<file path="src/rtl/tag_lookup_stage.sv">
// Registered tag-compare stage: a main register plus a one-entry skid buffer
// feed combinational hit/victim/status-update logic and saturating hit/miss statistics.
module tag_lookup_stage #(
  parameter int TAG_W     = 8,
  parameter int SET_W     = 4,
  parameter int OFFSET_W  = 4,
  parameter int NUM_WAYS  = 4,
  parameter int VALID_IDX = 0,
  parameter int USE_IDX   = 1,
  parameter int CNT_W     = 16
) (
  input  logic                          clk,
  input  logic                          arst,
  input  logic                          i_valid,
  output logic                          o_ready,
  input  logic [TAG_W-1:0]              i_tag,
  input  logic [SET_W-1:0]              i_set,
  input  logic [OFFSET_W-1:0]           i_offset,
  input  logic [NUM_WAYS*TAG_W-1:0]     i_ta_data,
  input  logic [2*NUM_WAYS-1:0]         i_status,
  input  logic                          i_clear,
  output logic                          o_valid,
  input  logic                          i_ready,
  output logic [TAG_W-1:0]              o_tag,
  output logic [SET_W-1:0]              o_set,
  output logic [OFFSET_W-1:0]           o_offset,
  output logic [2*NUM_WAYS-1:0]         o_status,
  output logic [NUM_WAYS-1:0]           o_hit_ways,
  output logic                          o_hit,
  output logic [$clog2(NUM_WAYS)-1:0]   o_hit_idx,
  output logic                          o_multi_hit,
  output logic [$clog2(NUM_WAYS)-1:0]   o_victim_idx,
  output logic [2*NUM_WAYS-1:0]         o_status_next,
  output logic [CNT_W-1:0]              o_hit_cnt,
  output logic [CNT_W-1:0]              o_miss_cnt
);
  localparam int IDX_W = $clog2(NUM_WAYS);

  typedef struct packed {
    logic [TAG_W-1:0]          tag;
    logic [SET_W-1:0]          set;
    logic [OFFSET_W-1:0]       offset;
    logic [NUM_WAYS*TAG_W-1:0] ta;
    logic [2*NUM_WAYS-1:0]     status;
  } req_t;

  req_t              r_m;
  req_t              r_s;
  logic              r_m_valid;
  logic              r_s_valid;
  logic [IDX_W-1:0]  r_ptr;
  logic [CNT_W-1:0]  r_hit_cnt;
  logic [CNT_W-1:0]  r_miss_cnt;

  req_t              w_in;
  logic              w_acc;
  logic              w_drain;
  logic [NUM_WAYS-1:0] w_hit_ways;
  logic              w_hit;
  logic              w_multi;
  logic [IDX_W-1:0]  w_hit_idx;
  logic              w_all_valid;
  logic              w_all_used;
  logic              w_free_found;
  logic [IDX_W-1:0]  w_free_idx;
  logic [2*NUM_WAYS-1:0] w_snext;

  // Handshake: a beat moves in when i_valid & o_ready & ~i_clear, and out when
  // o_valid & i_ready. o_ready is the inverted skid-valid flop, so it never
  // depends combinationally on i_ready.
  assign w_in    = '{tag: i_tag, set: i_set, offset: i_offset, ta: i_ta_data, status: i_status};
  assign w_acc   = i_valid & ~r_s_valid & ~i_clear;
  assign w_drain = r_m_valid & i_ready;
  assign o_ready = ~r_s_valid;
  assign o_valid = r_m_valid;

  always_ff @(posedge clk or posedge arst) begin
    if (arst) begin
      r_m_valid <= 1'b0;
      r_s_valid <= 1'b0;
      r_m       <= '0;
      r_s       <= '0;
    end else if (i_clear) begin
      r_m_valid <= 1'b0;
      r_s_valid <= 1'b0;
    end else if (!r_m_valid || w_drain) begin
      if (r_s_valid) begin
        r_m       <= r_s;
        r_m_valid <= 1'b1;
        r_s_valid <= 1'b0;
      end else begin
        r_m_valid <= w_acc;
        if (w_acc) r_m <= w_in;
      end
    end else if (w_acc) begin
      r_s       <= w_in;
      r_s_valid <= 1'b1;
    end
  end

  always_comb begin
    w_hit_ways   = '0;
    w_hit        = 1'b0;
    w_multi      = 1'b0;
    w_hit_idx    = '0;
    w_all_valid  = 1'b1;
    w_all_used   = 1'b1;
    w_free_found = 1'b0;
    w_free_idx   = '0;
    w_snext      = r_m.status;
    for (int i = 0; i < NUM_WAYS; i++) begin
      w_hit_ways[i] = r_m_valid & r_m.status[2*i+VALID_IDX] & (r_m.ta[i*TAG_W +: TAG_W] == r_m.tag);
      if (w_hit_ways[i]) begin
        if (w_hit) w_multi = 1'b1;
        else       w_hit_idx = IDX_W'(i);
        w_hit = 1'b1;
      end
      if (!r_m.status[2*i+VALID_IDX]) begin
        w_all_valid = 1'b0;
        if (!w_free_found) w_free_idx = IDX_W'(i);
        w_free_found = 1'b1;
      end
    end
    // Pseudo-LRU: once every valid way is marked used, only the latest hit keeps its mark.
    if (w_hit) begin
      for (int i = 0; i < NUM_WAYS; i++)
        if (IDX_W'(i) == w_hit_idx) w_snext[2*i+USE_IDX] = 1'b1;
      for (int i = 0; i < NUM_WAYS; i++)
        if (w_snext[2*i+VALID_IDX] && !w_snext[2*i+USE_IDX]) w_all_used = 1'b0;
      if (w_all_used)
        for (int i = 0; i < NUM_WAYS; i++)
          if (IDX_W'(i) != w_hit_idx) w_snext[2*i+USE_IDX] = 1'b0;
    end
  end

  always_ff @(posedge clk or posedge arst) begin
    if (arst) begin
      r_ptr      <= '0;
      r_hit_cnt  <= '0;
      r_miss_cnt <= '0;
    end else if (w_drain) begin
      if (w_hit) begin
        if (r_hit_cnt != '1) r_hit_cnt <= r_hit_cnt + 1'b1;
      end else begin
        if (r_miss_cnt != '1) r_miss_cnt <= r_miss_cnt + 1'b1;
        if (w_all_valid)
          r_ptr <= (r_ptr == IDX_W'(NUM_WAYS-1)) ? '0 : r_ptr + 1'b1;
      end
    end
  end

  assign o_tag         = r_m_valid ? r_m.tag    : '0;
  assign o_set         = r_m_valid ? r_m.set    : '0;
  assign o_offset      = r_m_valid ? r_m.offset : '0;
  assign o_status      = r_m_valid ? r_m.status : '0;
  assign o_hit_ways    = w_hit_ways;
  assign o_hit         = w_hit;
  assign o_hit_idx     = w_hit_idx;
  assign o_multi_hit   = w_multi;
  assign o_victim_idx  = !r_m_valid ? '0 : (w_free_found ? w_free_idx : r_ptr);
  assign o_status_next = r_m_valid ? w_snext : '0;
  assign o_hit_cnt     = r_hit_cnt;
  assign o_miss_cnt    = r_miss_cnt;

endmodule
</file>
<file path="config.mk">
export PLATFORM = asap7
export DESIGN_NAME = tag_lookup_stage
export DESIGN_NICKNAME = d
export VERILOG_FILES = /design/src/rtl/tag_lookup_stage.sv
export SDC_FILE = /design/constraint.sdc
export NUM_CORES = 1
export LEC_CHECK = 0
export BUFFER_PORTS_ARGS = -buffer_cell BUFx2_ASAP7_75t_R
export CORE_UTILIZATION = 40
export CORNER = BC
export CTS_BUF_LIST = BUFx8_ASAP7_75t_R
export DETAILED_ROUTE_END_ITERATION = 10
export PLACE_DENSITY = 0.57
export SETUP_SLACK_MARGIN = 40.0
export SLEW_MARGIN = 20
export SYNTH_ARGS = -nofsm -noshare
export SYNTH_HDL_FRONTEND = slang
export SYNTH_SLANG_ARGS = --single-unit
export TNS_END_PERCENT = 1
</file>
<file path="constraint.sdc">
# times in ps, capacitances in fF
create_clock -name clk -period 390 [get_ports clk]
set_clock_uncertainty 15 [all_clocks]
set_input_delay 0 -clock clk [delete_from_list [all_inputs] [get_ports clk]]
set_output_delay 0 -clock clk [all_outputs]
set_load 5 [all_outputs]
</file>
* After elaboration in Yosys (flattened, before gate mapping)
Cells that the tools add are included.
** Storage, ports and cells
- Register bits :: 148
- Input port bits :: 61
- Output and inout bits :: 76
** Operators by class
- $add $sub $neg :: 3
- Equal/unequal tests :: 13
- Multiplexer cells :: 71
- Bitwise gates (word level) :: 15
- Reduce and logical (&&, ||, !) cells :: 20
** Operator list (number)
- 56-bit 2-to-1 mux :: 2
- 1-bit 2-to-1 mux :: 53
- 16-bit by 1-bit adder with 16-bit output, second input constant :: 2
- 8-bit == test :: 4
- 16-bit != test, second input constant :: 2
- 8-bit 2-to-1 mux :: 3
- 2-bit 2-to-1 mux :: 11
- 3-bit AND reduction :: 5
- 1-bit AND :: 11
- 4-bit 2-to-1 mux :: 2
- 2-bit nonzero test :: 3
- 1-bit logical NOT :: 5
- 2-bit == test, first input constant :: 2
- 1-bit logical AND :: 4
- 2-bit != test, first input constant :: 2
- 1-bit inverter :: 4
- 3-bit nonzero test :: 1
- 2-bit by 1-bit adder with 2-bit output, second input constant :: 1
- 1-bit by 2-bit == test with 1-bit output, first input constant :: 1
- 2-bit == test, second input constant :: 1
- 2-bit logical NOT :: 1
- 1-bit by 2-bit != test with 1-bit output, first input constant :: 1
- 1-bit logical OR :: 1

* Longest topological paths before layout
Gate-level depths: netlist of run 1.
- Depth after elaboration :: 22
- Mapped depth :: 11

* Worst setup path before layout of run 1
OpenSTA, ideal clock, no wires.
- Path kind :: reg-to-reg
- From :: reg r_miss_cnt[0], in the netlist o_miss_cnt[0]
- To :: reg r_miss_cnt[12], in the netlist o_miss_cnt[12]
- Setup time :: 14.7 ps
- Arrival time :: 264.3 ps
- Required time :: 360.3 ps
- Slack :: 96.0 ps
- Cell stages (with the launch flop) :: 9
- Path buffers :: 1
- Period minus slack after synthesis :: 294.0 ps
- Path through :: DFFASRHQNx1 > OR5x1 > OR3x1 > OR5x1 > OR3x1 > NOR2x1 > BUFx2 > OR4x1 > XNOR2x2
** Between the ends
- Word-level cells in the longest chain between the ends :: 2
** Ends and longest elaborated chain
- start, declared :: RTL line 53 : logic [CNT_W-1:0] r_miss_cnt;
- start signal, assigned :: RTL line 145 : if (r_miss_cnt != '1) r_miss_cnt <= r_miss_cnt + 1'b1;
- parallel branches: the longest is 2 deep, another holds 16-bit by 1-bit adder with 16-bit output
Parallel ways; which one is timed is not known.
A chain may end at the register's enable or synchronous reset.

* Final worst setup path of run 1
- From :: reg r_m[55] (netlist name)
- To :: out o_status_next[3]
** Between the ends
- Word-level cells in the longest chain between the ends :: 22
** Ends and longest elaborated chain
- start, declared :: RTL line 47 : req_t r_m;
- start signal, assigned :: RTL line 88 : r_m <= r_s;
- start signal, assigned :: RTL line 93 : if (w_acc) r_m <= w_in;
- 8-bit == test :: RTL line 112 : w_hit_ways[i] = r_m_valid & r_m.status[2*i+VALID_IDX] & (r_m.ta[i*TAG_W +: TAG_W] == r_m.tag);
- 1-bit AND :: RTL line 112
- 1-bit 2-to-1 mux :: RTL line 113 : if (w_hit_ways[i]) begin
- 1-bit 2-to-1 mux :: RTL line 114 : if (w_hit) w_multi = 1'b1;
- 1-bit 2-to-1 mux :: RTL line 113
- 2-bit 2-to-1 mux :: RTL line 114
- 2-bit 2-to-1 mux :: RTL line 113
- 2-bit 2-to-1 mux :: RTL line 114
- (+3 left out)
- 1-bit 2-to-1 mux :: RTL line 125 : if (w_hit) begin
- 1-bit logical NOT :: RTL line 129 : if (w_snext[2*i+VALID_IDX] && !w_snext[2*i+USE_IDX]) w_all_used = 1'b0;
- 1-bit logical AND :: RTL line 129
- 1-bit 2-to-1 mux (4 in series) :: RTL line 129
- 1-bit 2-to-1 mux :: RTL line 125
- 1-bit 2-to-1 mux :: RTL line 130 : if (w_all_used)
- 1-bit 2-to-1 mux * :: RTL line 125
- 8-bit 2-to-1 mux * :: RTL line 161 : assign o_status_next = r_m_valid ? w_snext : '0;
- end, declared :: RTL line 33 : output logic [2*NUM_WAYS-1:0] o_status_next,
Every way passes the cells marked *; elsewhere a longest branch is shown, timed or not. The select of a mux whose other input is x is not followed.

==> summary.txt, run 1 <==
Outcome
  – Status: finished, final reports clean

Worst setup path
  – CP Data Required Time: about 380 ps
  – Crit-path cells: INVx1 > OA222x2 > AND5x1 > AND2x2 > OA31x2 > AO211x2 > AO32x1 > BUFx2
  – Worst flop-to-flop path startpoint: o_valid
  – Worst path max stage delay: 60 ps
  – Worst EP arrival: roughly 320 ps
  – CP max-delay cell: DFFASRHQNx1
  – Startpoint Class: flip-flop
  – Worst Path Max Fanout: 12
  – Launch point of the worst path: r_m[55]
  – Critical Path End Type: output pin
  – Setup CP Type: reg2out

Clock tree
  – CTS tree: built
  – H-tree levels: 4
  – Post-CTS Setup Bufs: 0
  – Worst-path clk slew: approximately 13 ps
  – Clock sinks: 148
  – Worst-skew pair later-pin latency: between 40 and 50 ps
  – CTS buffer count: 17
  – Max Buffers Root-to-Sink: 2
  – Clk root buf: BUFx8

Die
  – Die area: roughly 370 um2
  – Row Count: 63
  – Height of the die: 19.2 um
  – Initial core utilization: 40.5%
  – Io pins: 137
  – Core Footprint: about 290 um2
  – Die Wd: 19.2 um

Route
  – DRT Pass-1 Iters: 4
  – Routed wire per std cell: around 1.8 um
  – Post-DRT Antenna Nets: 0
  – Vias: around 9100
  – Via-to-Cell Ratio: 6.10
  – WL final: 2700 um
  – Iter 0 DRT Violations: ~250
  – Drc violations: 0

Logic synthesis
  – FFs w/ async S/R, synth: 100%
  – Syn avg cell area: approximately 0.15 um2
  – Synth unique cells: 43
  – Sequential share of the synthesized area: between 40% and 50%
  – Top_reg_cell synth: DFFASRHQNx1
  – Yosys warning count: 1
  – Cell count after synthesis: 805
  – Synthesized area: 118 um2
  – Synthesis-stage register bit count: 148

Power
  – P_leak: between 80 and 90 nW
  – Pint: about 1.2 mW
  – Clock share of power: approximately a quarter
  – Combinational Power Share: between 30% and 40%
  – Peak supply drop: between 3 and 4 mV
  – Net load switching power: 0.604 mW
  – Switch share: approximately a third
  – Cell Pwr Density: 11300 mW/mm2
  – Flop pwr share: 42.3%

Placed design
  – Dpl cells: 1171
  – Final Wtd Congestion: 0.530
  – IO Port Bufs: 136
  – DP Worst Slack: 49.4 ps
  – Post-detail-place hpwl: roughly 1800 um
  – Area after DPL: 135 um2

Final layout
  – Design Area, Final: 161 um2
  – Share of layout cells above drive strength 1: 48.7%
  – Post-layout net count: about 1400
  – P&R area growth vs syn: 36.3%
  – Cell Count, Final, Fillers Out: around 1500
  – N_diodes: 0

Timing
  – Worst Tran Pin Value: 209 ps
  – Period utilization: 85.8%
  – Final setup fails: 0
  – Final worst slack: 55.2 ps
  – RSZ-0062 raised after global routing: no
  – Slew margin rel.: 34.7%
  – Fin. Hold Viols: 0
  – Total negative slack: 0 ps
  – Final min period: 335 ps
  – Max Fclk: roughly 3000 MHz
  – Slew Viols, Final: 0

Global routing
  – Vias in the first global route: 8431
  – Total Routing Usage GR: 8.89%
  – First-pass GRT wire length: around 4200 um
  – Largest net degree at the start of global routing: 113
  – Grt total ovfl: 0

Flow run
  – Reported max-cap violation count: 0

Worst hold path
  – HP Class: in2reg
  – Hold Startpoint: i_ready
==> state kept, by name, summed over array words and instances, names as in the netlist <==
signal,count
o_hit_cnt,16
o_miss_cnt,16
o_valid,1
r_m,56
r_ptr,2
r_s,56
r_s_valid,1
==> what timing repair did <==
item | CTS | global route
resized for setup | 0 | 1
hold buffers | 241 | 53
hold endpoints to repair | 173 | 106
endpoints found under the setup margin | 0 | 4
==> cell usage in the layout, fill, tap and decap left out, types with 10 or more instances in the layout <==
cell         Yosys  final
BUFx2           48    430
DFFASRHQNx1    148    148
TIEHIx1          1    148
OA21x2         118    118
NAND2x1        117    117
NOR2x1          91     91
INVx1           67     67
AO21x1          61     61
XNOR2x2         25     25
BUFx8            0     18
OR3x1           13     13
XNOR2x1         12     12
OR4x1           10     10
==> metrics by stage <==
step / utilization (%) / hold slack [ps] / power (mW)
finish: 55.2 / 1.48 / 1.81
global route: 55.2 / 0.350 / 1.87
CTS: 53.9 / -34.5 / 1.81
detailed placement: 46.4 / -1.18 / 1.26
global placement: 46.4 / -0.932 / 1.26
floorplan: - / -19.3 / 1.18
==> cell usage after synthesis (2+ instances only) <==
library cell,number,area [um2]
DFFASRHQNx1,148,56.1
OR5x1,10,1.17
AND2x2,8,0.700
AND3x1,8,0.700
AND4x2,5,0.583
NOR2x1,91,7.96
OAI21x1,3,0.350
OR2x2,4,0.350
AO32x1,3,0.350
OA31x2,2,0.437
OA22x2,3,0.437
XNOR2x1,12,2.10
OR3x1,13,1.14
AO221x1,2,0.292
BUFx3,7,0.612
OA211x2,4,0.467
AND5x1,3,0.350
NAND2x1,117,10.2
BUFx2,48,3.50
OA222x2,3,0.525
XNOR2x2,25,4.01
XOR2x2,8,1.28
OA21x2,118,12.0
OR4x1,10,1.02
AO21x1,61,5.34
BUFx6f,2,0.292
AOI21x1,4,0.467
AO211x2,2,0.467
INVx1,67,2.93
==> layer usage <==
metal  part of all wire, %  global-route usage [%]  routed length, um
M5                     3.3                    2.38                 88
M4                     8.2                    2.68                220
M7                       0                       0                  0
M6                       0                       0                  0
M3                      48                    17.7               1310
M2                      40                    20.9               1080
==> cell families after synthesis <==
logic type,after synthesis,synth area share (%)
flops,148,47.6
other cells,1,0.0371
simple gates,275,21.1
xor+xnor,45,6.27
compound gates,210,18.6
fa+ha+maj,1,0.111
buf+inv,125,6.28
==> power groups by stage <==
| stage | Clock, mW | Sequential (mW) | Combinational (mW) |
|---|---|---|---|
| 2_1_floorplan | 0 | 0.758 | 0.425 |
| 3_3_place_gp | 0 | 0.779 | 0.481 |
| 3_5_place_dp | 0 | 0.779 | 0.483 |
| 4_1_cts | 0.465 | 0.768 | 0.576 |
| 5_1_grt | 0.480 | 0.775 | 0.617 |
| 6_report | 0.458 | 0.768 | 0.590 |
==> worst paths after layout <==
check	slack, ps	to	cells after the start
max in group asynchronous	264	r_s[37]	7
min reg2reg	27	o_hit_cnt[3]	1
max reg2reg	61	o_miss_cnt[3]	8
max	55	o_status_next[3]	8
min in group asynchronous	5	o_miss_cnt[11]	6
min	1	r_s_valid	7
==> worst max-delay path: cells and delay by family, from the launching register on <==
family / cells / cell delay [ps]
AO/OA/AOI/OAI: 4 / 97
buffers and inverters: 2 / 45
flip-flops: 1 / 60
AND/OR/NAND/NOR: 2 / 65
==> layout make-up <==
| type | instances | area (um2) |
|---|---|---|
| inverters | 68 | 3.06 |
| flip-flops and latches | 148 | 56.1 |
| clock buffers | 18 | 3.15 |
| tie cells | 148 | 6.47 |
| clock inverters | 14 | 1.06 |
| repair buffers | 444 | 32.9 |
| multi-input cells | 531 | 54.4 |
| fillers | 1655 | 130 |
| well taps | 126 | 3.67 |
Note: power is estimated with default switching activity, not from simulation.
==> run 2: changes to the inputs <==
- SKIP_CTS_REPAIR_TIMING: not set -> 1
- clock period: 390 -> 320 ps (I/O delays scaled with it)
==> run 2 against run 1 <==
The flow now finishes with violations (negative hold slack); register-to-register slack got worse by 54 ps; cell count down 0.33%; sequential power rose by 20%; non-clock buffer count fell by 5; routed wire length up 0.89%; combinational power is 21% higher; die area unchanged; critical endpoint is now o_status_next[5].
==> summary.txt, run 2 (same netlist as run 1, synthesis figures left out) <==
Outcome
  – Status: complete, but fails checks
  – Failing checks: negative hold slack

Clock tree
  – H-tree levels: 4
  – Worst-skew pair later-pin latency: between 50 and 60 ps
  – Worst-path clk slew: 14 ps
  – CTS buffer count: 17
  – Clock sinks: 148
  – CTS tree: built
  – Max Buffers Root-to-Sink: 2
  – Clk root buf: BUFx8

Route
  – Iter 0 DRT Violations: 202
  – DRT Pass-1 Iters: 4
  – Post-DRT Antenna Nets: 0
  – Vias: about 9000
  – Wire length on M2: 1090 um
  – Routed wire per std cell: 1.82 um
  – WL final: 2720 um
  – Via-to-Cell Ratio: 6.17
  – Drc violations: 0
  – M4 WL: approximately 210 um
  – Wire length on M3: 1340 um

Worst setup path
  – Crit-path cells: BUFx3 > BUFx3 > XNOR2x2 > AND3x2 > AO22x2 > OA211x2 > AO211x2 > AO32x1 > BUFx3
  – CP most frequent cell: BUFx3
  – CP max-delay cell: DFFASRHQNx1
  – Worst Path Max Fanout: 6
  – Setup CP Type: reg2out
  – Startpoint Class: flip-flop
  – Reg-to-reg slack, setup: 6 ps
  – Capture point of the worst path: o_status_next[5]
  – Critical Path End Type: output pin
  – Worst EP arrival: 303 ps
  – FF-to-FF path depth: 8
  – Launch point of the worst path: r_m[50]
  – Worst path max stage delay: 54 ps
  – Worst flop-to-flop path startpoint: r_m[49]
  – CP Data Required Time: 305 ps
  – Worst R2R End: o_hit_cnt[4]

Power
  – Net load switching power: 0.736 mW
  – Switch share: 33.7%
  – Clock share of power: 25.1%
  – Pint: 1.45 mW
  – P_leak: between 80 and 90 nW
  – Flop pwr share: 42.3%
  – Peak supply drop: 4.04 mV
  – Cell Pwr Density: 13400 mW/mm2
  – Combinational Power Share: between 30 and 40%

Final layout
  – Commonest non-fill, non-tap cells in the layout: BUFx2 (379), DFFASRHQNx1 (148), TIEHIx1 (148), OA21x2 (118), NAND2x1 (116)
  – Post-layout net count: 1414
  – P&R area growth vs syn: 37.7%
  – Design Area, Final: 162 um2
  – Commonest non-fill, non-tap cell in the layout: BUFx2
  – Share of layout cells above drive strength 1: about half
  – N_diodes: 0
  – Cell Count, Final, Fillers Out: 1492
  – Largest registers: r_m (56), r_s (56)

Placed design
  – Post-detail-place hpwl: around 1800 um
  – Dpl cells: 1187
  – Area after DPL: 137 um2
  – IO Port Bufs: 136
  – Final Wtd Congestion: around 0.56

Global routing
  – First-pass GRT wire length: 3860 um
  – Total Routing Usage GR: 8.38%
  – Grt total ovfl: 0
  – Largest net degree at the start of global routing: 64
  – Vias in the first global route: 7315

Die
  – Die Wd: 19.2 um
  – Io pins: 137
  – Core Footprint: 291 um2
  – Initial core utilization: 40.5%
  – Height of the die: between 15 and 20 um
  – Row Count: 63
  – Die area: 368 um2

Timing
  – Worst hold slack: -30.4 ps
  – Fin. Hold Viols: 30
  – Worst Tran Pin Value: 145 ps
  – Final min period: 318 ps
  – Final setup fails: 0
  – Slew margin rel.: about 55%
  – Period utilization: 99.4%
  – RSZ-0062 raised after global routing: yes
  – Max Fclk: between 3000 and 4000 MHz
  – Slew Viols, Final: 0

Flow run
  – Reported max-cap violation count: 0

Worst hold path
  – HP Class: in2reg
==> run 2: layout make-up <==
type,count,area [um2]
fill,1596,129
sequential,148,56.1
multi-input combinational,531,55.1
timing repair buffer,439,33.9
tie,148,6.47
tap,126,3.67
inverter,68,3.13
clock buffer,17,2.97
clock inverter,15,1.12
==> run 2: routing by layer <==
metal	up-vias	part of all wire (%)	global-route usage, %
M1	3579	-	-
M7	-	0	0
M3	403	49	16.3
M5	0	3.1	2.16
M4	85	7.7	2.72
M6	0	0	0
M2	5134	40	20.0
==> run 2: worst max-delay path, delay by kind of cell (launching register included) <==
family,cells,cell delay [ps]
AO/OA/AOI/OAI,4,92
AND/OR/NAND/NOR,1,24
XOR/XNOR,1,20
flip-flops,1,54
buffers and inverters,3,56
==> run 2: power groups by stage <==
stage          Combinational (mW)  Sequential [mW]  Clock (mW)
6_report                    0.712            0.922       0.547
5_1_grt                     0.742            0.931       0.576
4_1_cts                     0.615            0.924       0.555
3_5_place_dp                0.613            0.937           0
3_3_place_gp                0.611            0.936           0
2_1_floorplan               0.519            0.919           0
==> run 2: metrics by stage <==
stage               setup WS, ps  power, mW  setup TNS [ps]  util, %  hold WS (ps)
finish                      1.78       2.18               0     55.8         -30.4
global route               -4.97       2.25           -9.77     55.8         -31.3
CTS                        -14.0       2.09           -42.7     48.4         -56.1
detailed placement          15.4       1.55               0     47.0         -1.53
global placement            18.9       1.55               0     47.0        -0.924
floorplan                   28.4       1.44               0        -         -19.3
==> run 2: worst min-delay path by stage <==
stage,cells past startpoint,slack (ps),endpoint,start
detailed placement,2,-2,o_valid,i_clear
floorplan,1,-19,o_valid,i_clear
global route,4,-31,r_s[30],i_ta_data[22]
finish,4,-30,r_s[30],i_ta_data[22]
global placement,2,-0.9,o_valid,i_clear
CTS,2,-56,o_valid,i_clear
==> run 3: changes to the inputs <==
- clock period: 320 -> 368 ps (I/O delays scaled with it)
==> run 3 against run 2 <==
The flow still finishes with violations (negative hold slack); register-to-register slack better by 43 ps; sequential share of layout area rose by 0.57 points; global-route usage fell by 0.056 points; first-iteration DRC count fell by 8.9%; cell area decreased by 1.6%; combinational power shrank 10%; hold slack got worse by 3.4 ps; via count fell by 0.62%; cell count down 1.8%; critical endpoint is now o_miss_cnt[3].
==> summary.txt, run 3 (same netlist as run 1, synthesis figures left out) <==
Outcome
  – Status: complete, but fails checks
  – Failing checks: negative hold slack

Global routing
  – Vias in the first global route: 7242
  – Grt total ovfl: 0
  – First-pass GRT wire length: 3840 um
  – Total Routing Usage GR: 8.32%
  – Largest net degree at the start of global routing: 113

Worst setup path
  – Crit-path cells: OR5x1 > OR3x1 > OR5x1 > OR3x1 > NOR2x1 > OR5x1 > XNOR2x2
  – FF-to-FF path depth: 7
  – Critical Path End Type: flip-flop
  – Startpoint Class: flip-flop
  – Reg-to-reg slack, setup: 49 ps
  – Worst Path Max Fanout: 12
  – Worst R2R End: o_miss_cnt[3]
  – CP Data Required Time: roughly 390 ps
  – CP max-delay cell: DFFASRHQNx1
  – CP most frequent cell: OR5x1
  – Family with the most delay on the worst path: simple AND/OR/NAND/NOR gates
  – Worst EP arrival: 338 ps
  – Number of buffers and inverters on the critical path: 0
  – Worst path max stage delay: approximately 60 ps
  – Worst flop-to-flop path startpoint: o_miss_cnt[0]
  – Crit. path cell count: 7
  – Setup CP Type: reg2reg

Route
  – Post-DRT Antenna Nets: 0
  – Routed wire per std cell: 1.81 um
  – Via-to-Cell Ratio: 6.24
  – Drc violations: 0
  – Vias: 9144
  – Iter 0 DRT Violations: 184
  – WL final: 2650 um
  – DRT Pass-1 Iters: 4

Placed design
  – Area after DPL: 135 um2
  – Dpl cells: about 1200
  – Post-detail-place hpwl: 1820 um
  – Final Wtd Congestion: 0.532
  – IO Port Bufs: 136

Final layout
  – Share of layout cells above drive strength 1: 47.6%
  – Commonest non-fill, non-tap cell in the layout: BUFx2
  – P&R area growth vs syn: 35.5%
  – N_diodes: 0
  – Largest registers: r_m (56), r_s (56)
  – Design Area, Final: 160 um2
  – Cell Count, Final, Fillers Out: 1465
  – Commonest non-fill, non-tap cells in the layout: BUFx2 (380), DFFASRHQNx1 (148), TIEHIx1 (148), OA21x2 (118), NAND2x1 (117)
  – Post-layout net count: 1387

Clock tree
  – Clk root buf: BUFx8
  – CTS tree: built
  – H-tree levels: 4
  – Worst-skew pair later-pin latency: 49 ps
  – Worst-path clk slew: around 14 ps
  – Clock sinks: 148
  – CTS buffer count: 17
  – Max Buffers Root-to-Sink: 2

Power
  – P_leak: 84.6 nW
  – Cell Pwr Density: 12300 mW/mm2
  – Peak supply drop: 3.89 mV

Timing
  – RSZ-0062 raised after global routing: no
  – Final min period: ~320 ps
  – Final setup fails: 0
  – Slew Viols, Final: 0
  – Max Fclk: roughly 3100 MHz
  – Period utilization: 86.8%
  – Fin. Hold Viols: 103
  – Worst hold slack: -33.8 ps
  – Slew margin rel.: between 30 and 40%
  – Total negative slack: 0 ps
  – Worst Tran Pin Value: around 220 ps

Flow run
  – Reported max-cap violation count: 0

Die
  – Initial core utilization: about two fifths
  – Height of the die: 19.2 um
  – Die area: about 370 um2
  – Core Footprint: 291 um2
  – Io pins: 137
  – Row Count: 63
  – Die Wd: 19.2 um

Worst hold path
  – HP Class: in2async
-- run 3: per-layer routing --
metal	vias to the layer above	routed length [um]	global-route usage [%]
M1	3525	-	-
M4	79	204	2.67
M3	404	1300	16.1
M2	5136	1070	19.8
M7	-	0	0
M6	0	0	0
M5	0	83	2.40
-- run 3: worst register-to-register path, delay by kind of cell (launching register included) --
| kind | cells | stage delay [ps] |
|---|---|---|
| simple gates | 6 | 210 |
| xor+xnor | 1 | 21 |
| flops | 1 | 59 |
-- run 3: per-stage QoR --
stage               total power [mW]  utilization, %  setup slack (ps)  hold WS [ps]
floorplan                       1.25               -              74.0         -19.3
detailed placement              1.34            46.3              46.5         -1.81
CTS                             1.85            48.1              28.5         -55.4
global route                    2.02            54.9              40.3         -32.4
global placement                1.34            46.3              48.9         -1.09
finish                          1.96            54.9              48.7         -33.8
-- run 3: final cells by class --
type	count	area, um2
Clock buffer	19	3.32
Clock inverter	13	1.81
Fill cell	1613	131
Inverter	68	3.09
Multi-Input combinational cell	531	54.5
Sequential cell	148	56.1
Tap cell	126	3.67
Tie cell	148	6.47
Timing Repair Buffer	412	30.9
-- run 3: worst max-delay path by stage --
stage | start | end
after floorplan | o_miss_cnt[0] | o_miss_cnt[12]
after global placement | r_m[54] | o_miss_cnt[3]
after detailed placement | r_m[54] | o_miss_cnt[3]
after CTS | r_m[49] | o_status_next[3]
after global routing | r_m[55] | o_status_next[3]
final | o_miss_cnt[0] | o_miss_cnt[3]
-- run 3: power breakdown --
group	internal, mW	total (mW)	switching (mW)	leakage, nW
Clock	0.255	0.512	0.257	3.79
Sequential	0.687	0.809	0.122	17.8
Combinational	0.364	0.638	0.274	63.0
Total	1.31	1.96	0.653	84.6
